--- src/rtl/pipe_hazard_ctrl.sv ---
// Pipeline stall/flush sequencer: one control source for every pipeline register.
// Latency: kill/stall/branch controls are combinational (same cycle); exception redirect follows one cycle later.
// Backpressure: MC ops hold PC..ID/EX for L cycles; exceptions pre-empt everything.
module pipe_hazard_ctrl #(
    parameter int          CNT_W      = 6,
    parameter logic [31:0] EXC_VECTOR = 32'h0000_0040
) (
    input  logic             clk,
    input  logic             rst,
    input  logic             id_load_use,
    input  logic             ex_mc_start,
    input  logic [CNT_W-1:0] ex_mc_len,
    input  logic             ex_branch_taken,
    input  logic [31:0]      ex_branch_target,
    input  logic             mem_exc_req,
    output logic [4:0]       stall,
    output logic [3:0]       flush,
    output logic             new_pc_valid,
    output logic [31:0]      new_pc,
    output logic             busy,
    output logic [31:0]      stall_cnt
);

    typedef enum logic [1:0] {
        S_RUN       = 2'd0,
        S_MC_BUSY   = 2'd1,
        S_EXC_REDIR = 2'd2
    } state_t;

    state_t           state_q, state_d;
    logic [CNT_W-1:0] cnt_q, cnt_d;
    logic             busy_q, busy_d;
    logic [31:0]      stall_cnt_q, stall_cnt_d;

    // Request arbitration: exception > multi-cycle op > branch > load-use.
    always_comb begin
        state_d      = state_q;
        cnt_d        = cnt_q;
        stall        = 5'b00000;
        flush        = 4'b0000;
        new_pc_valid = 1'b0;
        new_pc       = 32'h0000_0000;
        if (mem_exc_req) begin
            // Kill IF/ID, ID/EX, EX/MEM; freeze PC until the redirect lands.
            // A repeated exception in EXC_REDIR also wins over the redirect.
            flush    = 4'b0111;
            stall[0] = 1'b1;
            cnt_d    = '0;
            state_d  = S_EXC_REDIR;
        end else begin
            case (state_q)
                S_EXC_REDIR: begin
                    new_pc_valid = 1'b1;
                    new_pc       = EXC_VECTOR;
                    flush        = 4'b0011;
                    state_d      = S_RUN;
                end
                S_MC_BUSY: begin
                    stall = 5'b00111;
                    flush = 4'b0100;
                    cnt_d = cnt_q - CNT_W'(1);
                    if (cnt_q == CNT_W'(1)) begin
                        state_d = S_RUN;
                    end
                end
                default: begin
                    if (ex_mc_start && (ex_mc_len != '0)) begin
                        // Start cycle counts as the first of L stall cycles.
                        stall = 5'b00111;
                        flush = 4'b0100;
                        cnt_d = ex_mc_len - CNT_W'(1);
                        if (cnt_d != '0) begin
                            state_d = S_MC_BUSY;
                        end
                    end else if (ex_branch_taken) begin
                        new_pc_valid = 1'b1;
                        new_pc       = ex_branch_target;
                        flush        = 4'b0011;
                    end else if (id_load_use) begin
                        stall = 5'b00011;
                        flush = 4'b0010;
                    end
                end
            endcase
        end
    end

    // Registered busy flag and saturating PC-stall counter.
    always_comb begin
        busy_d      = (state_d != S_RUN);
        stall_cnt_d = stall_cnt_q;
        if (stall[0] && (stall_cnt_q != 32'hFFFF_FFFF)) begin
            stall_cnt_d = stall_cnt_q + 32'd1;
        end
    end

    // FSM state, countdown and registered outputs.
    always_ff @(posedge clk or posedge rst) begin
        if (rst) begin
            state_q     <= S_RUN;
            cnt_q       <= '0;
            busy_q      <= 1'b0;
            stall_cnt_q <= 32'h0000_0000;
        end else begin
            state_q     <= state_d;
            cnt_q       <= cnt_d;
            busy_q      <= busy_d;
            stall_cnt_q <= stall_cnt_d;
        end
    end

    assign busy      = busy_q;
    assign stall_cnt = stall_cnt_q;

endmodule

--- config.mk ---
export PLATFORM = ihp-sg13g2
export DESIGN_NAME = pipe_hazard_ctrl
export DESIGN_NICKNAME = d
export VERILOG_FILES = /design/src/rtl/pipe_hazard_ctrl.sv
export SDC_FILE = /design/constraint.sdc
export NUM_CORES = 1
export LEC_CHECK = 0
export BUFFER_PORTS_ARGS = -buffer_cell sg13g2_buf_2
export CAP_MARGIN = 10
export CORE_AREA = 20 20 112 137
export DETAILED_ROUTE_END_ITERATION = 10
export DIE_AREA = 0 0 132 157
export PLACE_DENSITY = 0.74
export RECOVER_POWER = 100
export SYNTH_ARGS = -nofsm -noshare
export SYNTH_HDL_FRONTEND = slang
export SYNTH_SLANG_ARGS = --single-unit
--- constraint.sdc ---
create_clock -name clk -period 1.9 [get_ports clk]
set_clock_uncertainty 0.05 [all_clocks]
set_input_delay 0.285 -clock clk [delete_from_list [all_inputs] [get_ports clk]]
set_output_delay 0.285 -clock clk [all_outputs]
set_load 0.01 [all_outputs]
==> results by group, run 1 <==
Pwr
  – Switching share of total power: approximately a fifth
  – P per Cell Area: 351.6 nW/um2
  – Combinational share of power: 14.8%
  – Pint: 0.001599 W
  – Worst ir drop on vdd: 1.816 mV
  – Leakage: 308.2 nW
  – Sequential share of power: 66.3%
  – Clock power share: approximately a fifth
  – P_sw: 0.0004085 W

Drt
  – Routed wl Metal3: 3995 um
  – Drt drc: 0
  – Routed len/inst: 24.23 um
  – Via count: ~2500
  – Detail Route Antenna Nets: 0
  – DRT Pass-1 Iters: 4
  – Wire length on Metal4: 115 um
  – Final WL: between 10000 and 15000 um
  – Via-per-instance ratio: 5.688
  – WL Metal2: 6529 um
  – Iter 0 DRT Violations: 129

Global route
  – Global route overflow: 0
  – Largest net degree at the start of global routing: 9
  – GR Layer Usage Metal4: 0%
  – First-pass GRT wire length: between 15000 and 20000 um
  – Vias in the first global route: 2346
  – Initial antenna violation count: 0
  – Total track usage: 7.139%
  – GR Util Metal2: a little over a fifth
  – GRT busiest layer: Metal2
  – Grt Metal3 use: 9.399%

Floorplan
  – Initial core utilization: 44.12%
  – Die height: 157 um
  – Io pins: 119
  – Die area: 20720 um2
  – Core Rows: 30
  – Tap cell count: 0
  – Core area: roughly 10000 um2
  – Die width: 132 um

Worst setup path
  – Worst-path fanout max: 7
  – Req. time, crit path: 1560 ps
  – Critical path class: in2out
  – CP Data Arrival Time: 1440 ps
  – Worst Setup Start Kind: primary input
  – Crit end category: primary output
  – Reg-to-reg setup timing slack: 270 ps

Synth
  – Post-synth top area cell: dfrbpq_1
  – Seq cells post-synth: 41
  – Register area share after synthesis: a little over two fifths
  – Post-synth top cells: and2_1, dfrbpq_1, nand4_1, xnor2_1, nand3_1
  – Top-area cell type share of the netlist area: roughly 44%
  – Most numerous cell in the Yosys netlist: and2_1
  – Warnings, synthesis: 1
  – Area of the mapped netlist: 4587 um2
  – Number of distinct library cells after synthesis: 32
  – Largest family of logic cells by synthesized area: simple AND/OR/NAND/NOR gates
  – Simple-gate share of the synthesized area: 33.03%
  – Top cells by area, synth: dfrbpq_1, and2_1, xnor2_1, nand4_1, nand3_1
  – Synthesized instance count: about 300
  – Post-synth top flop: dfrbpq_1
  – Avg Cell Area, Syn: 15.50 um2
  – XOR/XNOR share of the synthesized area: 8.861%
  – Post-synthesis mux area share: 1.187%
  – Compound-cell area share of the yosys netlist: under 10%

Clocking
  – Cts bufs inserted: 9
  – CTS clk-pin slew, worst paths: 40 ps
  – CTS sink cnt: 41
  – CTS tree: done
  – Resized Gates After CTS: 0
  – Root Buffer: buf_4
  – H-tree level count: 3
  – Longest Clk Path Bufs: 2
  – Post-CTS setup buffers: 0
  – Later-pin clock latency in the skew report: 230 ps
  – Cts hold-fix bufs: 0

STA
  – Final period util: 93.17%
  – Minimum clock period: 1770 ps
  – Count of final setup violators: 0
  – RSZ-0062 raised after global routing: false
  – Max Slew Vio Count: 0
  – Max Clock Freq: 0.5649 GHz
  – Max-fanout violation count: 0
  – Final Worst Setup Slack: 129.8 ps
  – Hold Vio Cnt, Final: 0
  – Worst-Margin Slew: 352.1 ps
  – Max_slew headroom: between 80% and 90%
  – Fin Setup TNS: 0 ps
  – Hold_ws: 243.4 ps

Placement
  – Cell area after placement: around 5700 um2
  – Number of port buffers: 115
  – Place WS: around 150 ps
  – Placed Cells: 423
  – Hpwl dp: 8970 um
  – Gpl congestion: 0.5258

Cells and area
  – Design area: 5710 um2
  – ANT cells: 0
  – Layout area overhead: 24.49%
  – Ratio of cells with drive above 1 in the final layout: ~12%
  – Fin cells: 439
  – Nets@finish: around 480
  – # fillers: 650

Status
  – Status: completed

Flow run
  – Max Cap Viol: 0

Min path
  – Min-Delay Path Class: reg2reg
[worst paths after layout]
check                           depth (start not counted)                   endpoint                      start
max in group asynchronous                               4  stall_cnt[29]$_DFFE_PP0P_                        rst
min in group asynchronous                               2       cnt_q[3]$_DFFE_PP0P_                        rst
worst min-delay path                                    1  stall_cnt[28]$_DFFE_PP0P_  stall_cnt[28]$_DFFE_PP0P_
worst min register to register                          1  stall_cnt[28]$_DFFE_PP0P_  stall_cnt[28]$_DFFE_PP0P_
worst max-delay path                                    9                  new_pc[6]               ex_mc_len[2]
worst max register to register                          6  stall_cnt[30]$_DFFE_PP0P_  stall_cnt[13]$_DFFE_PP0P_
[placed cells by master, fill, tap and decap left out]
cell / instances
dfrbpq_1: 41
nor3_1: 5
and3_1: 6
and4_1: 5
nand4_1: 26
o21ai_1: 15
buf_2: 43
nor2b_1: 5
or4_1: 2
a221oi_1: 4
xor2_1: 2
or2_1: 4
tielo: 3
nand2b_1: 7
a21o_1: 2
a21oi_1: 15
nor2_1: 11
buf_1: 102
inv_1: 17
and2_1: 50
nand2_1: 11
nand3_1: 18
a22oi_1: 1
nand3b_1: 2
buf_4: 9
mux2_1: 3
nor4_1: 2
or3_1: 1
xnor2_1: 26
nand2_2: 1
[state kept, by name, summed over array words and instances, names as in the netlist]
signal,count
busy,1
state_q,2
stall_cnt,32
cnt_q,6
[kinds of logic after synthesis]
kind of cell,after synthesis
buffers and inverters,30
muxes,3
AOI/OAI and AO/OA,37
and+or+nand+nor,156
xor gates and xnor gates,28
DFF,41
other,1
[through the flow]
step                      total power, W  util, %
after floorplan                 0.001514        -
after global placement          0.001661    54.73
after detailed placement        0.001668    54.73
after CTS                       0.002050    56.35
after global routing            0.002098    54.92
final                           0.002008    54.92
[power groups by stage]
stage	registers (W)	clock network, W	logic, W
2_1_floorplan	0.00135	0	0.000166
3_3_place_gp	0.00135	0	0.000316
3_5_place_dp	0.00135	0	0.000320
4_1_cts	0.00133	0.000395	0.000322
5_1_grt	0.00134	0.000426	0.000332
6_report	0.00133	0.000380	0.000296
[worst max-delay path, stage by stage]
cell,delay (ps)
buf_2,70
or4_1,260
o21ai_1,130
buf_2,140
buf_1,140
and3_1,160
nand2_1,60
a21oi_1,80
buf_1,110
[per-layer routing]
layer   share of wire (%)  vias up
Metal1                  -     1335
Metal2                 61     1120
Metal3                 38       42
Metal4                1.1        0
Metal5                  0        -
[final cells by class]
cell class	count	area, um2	share of cell area (%)
Clock buffer	9	130.6	2.288
Clock inverter	7	38.10	0.6673
Inverter	10	54.43	0.9533
Multi-Input combinational cell	224	2326	40.74
Sequential cell	41	2009	35.18
Tie cell	3	21.77	0.3813
Timing Repair Buffer	145	1130	19.80
Note: power is estimated with default switching activity, not from simulation.
==> inputs of run 2 (changes only) <==
- ABC_AREA: default -> 1
- CORE_AREA: 20 20 112 137 -> 20 20 112 138
- DIE_AREA: 0 0 132 157 -> 0 0 132 158
- PLACE_DENSITY: 0.74 -> 0.73
- TNS_END_PERCENT: default -> 20
==> run 2 against run 1 <==
The run now ends with negative setup slack unresolved. Sequential share of layout area decreased by 4.0 points. Maximum frequency decreased by 27%. Synthesized cell count increased by 10%.
==> results by group, run 2 <==
Drt
  – Routed len/inst: 21.82 um
  – Via-per-instance ratio: 5.174
  – Via count: 2732
  – Iter 0 DRT Violations: between 100 and 150
  – Detail Route Antenna Nets: 0
  – Final WL: around 12000 um
  – DRT Pass-1 Iters: 4
  – Drt drc: 0
  – Routed wl Metal3: 4227 um
  – Wire length on Metal4: 174 um
  – WL Metal2: 7117 um

Worst setup path
  – Worst path cell trace: nand3_1, nor3_2, nand4_1, buf_2, nor3_2, nand4_1, nor3_2, nand4_1, buf_1, buf_1, buf_1, buf_1, buf_1, buf_1, buf_1, buf_1, buf_1, buf_1, buf_1, nor2_1, xnor2_1, o21ai_1
  – Highest cell delay on the worst timing path: 190 ps
  – CP Data Arrival Time: 2480 ps
  – CP max stage cell: dfrbpq_2
  – Req. time, crit path: 1950 ps
  – Crit end category: flip-flop
  – CP bufs+invs: 12
  – Largest delay share family, worst path: simple AND/OR/NAND/NOR gates
  – CP most frequent cell: buf_1
  – Worst-path fanout max: 2
  – Worst Setup Start Kind: flip-flop
  – Critical path class: reg2reg

Placement
  – Cell area after placement: 5962 um2
  – Place WS: -327.9 ps
  – Hpwl dp: 9065 um
  – Gpl congestion: ~0.54
  – Number of port buffers: around 120

Pwr
  – P per Cell Area: 324.6 nW/um2
  – Worst ir drop on vdd: 3.397 mV
  – Leakage: 288.5 nW

Floorplan
  – Initial core utilization: 44.40%
  – Io pins: about 120
  – Die area: 20860 um2
  – Tap cell count: 0
  – Core Rows: 30
  – Die width: 132 um
  – Core area: a little over 10000 um2
  – Die height: 158 um

Cells and area
  – Layout area overhead: 39.78%
  – Most common cell after layout, fill and taps aside: buf_2
  – ANT cells: 0
  – Ratio of cells with drive above 1 in the final layout: about 28%
  – Nets@finish: 567
  – Max FFs per register: 32
  – Most frequent cells in the layout: buf_2, buf_1, inv_1
  – Layout Utilization: 62.06%
  – Design area: 6452 um2

Global route
  – Global route overflow: 0
  – Initial antenna violation count: 0
  – Vias in the first global route: approximately 2600
  – First-pass GRT wire length: 16960 um
  – Total track usage: between 7 and 8%
  – Largest net degree at the start of global routing: 9

STA
  – Hold Vio Cnt, Final: 0
  – Final Worst Setup Slack: -525.6 ps
  – Max_slew headroom: 90.83%
  – Minimum clock period: between 2000 and 2500 ps
  – Max Slew Vio Count: 0
  – Count of final setup violators: 32
  – Max Clock Freq: 0.4123 GHz
  – Max-fanout violation count: 0
  – Worst-Margin Slew: 230.0 ps
  – RSZ-0062 raised after global routing: true
  – Final period util: 127.7%

Clocking
  – CTS clk-pin slew, worst paths: 40 ps
  – CTS sink cnt: just over 40
  – CTS tree: done
  – Longest Clk Path Bufs: 2
  – Cts bufs inserted: 9
  – H-tree level count: 3
  – Root Buffer: buf_4
  – Later-pin clock latency in the skew report: 230 ps
  – Cts hold-fix bufs: 0

Synth
  – Avg Cell Area, Syn: 14.16 um2
  – Synthesized instance count: 326
  – Top cells by area, synth: dfrbpq_1, xnor2_1, nand2_1, o21ai_1, nor2b_1
  – Warnings, synthesis: 1
  – Number of distinct library cells after synthesis: 23
  – Post-synth top area cell: dfrbpq_1
  – Seq cells post-synth: just over 40
  – Most numerous cell in the Yosys netlist: nand2_1
  – Top-area cell type share of the netlist area: 43.52%
  – Post-synth top flop: dfrbpq_1
  – Post-synth top cells: nand2_1, dfrbpq_1, inv_1, o21ai_1, nor2b_1
  – Register area share after synthesis: 43.52%
  – Area of the mapped netlist: roughly 4600 um2

Status
  – Status: finished, violations left
  – Failing checks: negative setup slack

Flow run
  – Max Cap Viol: 0

Min path
  – Min-Delay Path Class: in2reg
==> run 2: area by class of cell <==
cell class / count / area, um2
clock buffers: 9 / 130.6
multi-input cells: 231 / 2255
tie cells: 3 / 21.77
repair buffers: 197 / 1774
inverters: 40 / 217.7
fillers: 553 / 3945
flip-flops and latches: 41 / 2014
clock inverters: 7 / 38.10
==> run 2: path summary, 6_finish.rpt <==
check,startpoint,slack (ps),depth (start not counted),endpoint
min in group asynchronous,rst,340,2,state_q[0]$_DFF_PP0_
setup / recovery,stall_cnt[2]$_DFFE_PP0P_,-530,22,stall_cnt[19]$_DFFE_PP0P_
hold reg to reg,stall_cnt[18]$_DFFE_PP0P_,250,2,stall_cnt[18]$_DFFE_PP0P_
max in group asynchronous,rst,940,4,stall_cnt[17]$_DFFE_PP0P_
setup reg to reg,stall_cnt[2]$_DFFE_PP0P_,-530,22,stall_cnt[19]$_DFFE_PP0P_
hold / removal,mem_exc_req,160,2,state_q[0]$_DFF_PP0_
==> run 2: power by group <==
group / total [W] / switching, W / internal, W
clock network: 0.000386 / 0.000200 / 0.000185
logic: 0.000423 / 0.000220 / 0.000202
registers: 0.00129 / 0.0000223 / 0.00126
total: 0.00209 / 0.000443 / 0.00165
==> run 2: per-stage QoR <==
stage / total power, W / instances / setup TNS [ps] / hold slack (ps)
2_1_floorplan: 0.001522 / 328 / -21500 / 237.1
3_3_place_gp: 0.001692 / 480 / -5272 / 240.7
3_5_place_dp: 0.001703 / 480 / -8933 / 245.4
4_1_cts: 0.002094 / 511 / -8583 / 147.4
5_1_grt: 0.002173 / 528 / -20890 / 147.5
6_report: 0.002095 / 528 / -13990 / 160.4
==> run 2: logic make-up after synthesis <==
logic type,Yosys count,share of synthesized area [%]
XOR/XNOR,33,10.38
AND/OR/NAND/NOR,151,28.03
other,1,0.1572
AO/OA/AOI/OAI,47,9.353
flip-flops,41,43.52
buffers and inverters,53,8.569
==> run 2: timing repair <==
action                     4_1_cts  5_1_grt
pin swaps                        1        0
setup endpoints to repair       32       63
setup buffers                   15       17
gates resized for setup          6       14
==> run 2: layer usage <==
metal,up-vias,GRT usage [%],share of wire (%)
Metal5,-,0,0
Metal4,0,0,1.5
Metal3,35,9.870,37
Metal2,1232,21.19,62
Metal1,1465,-,-
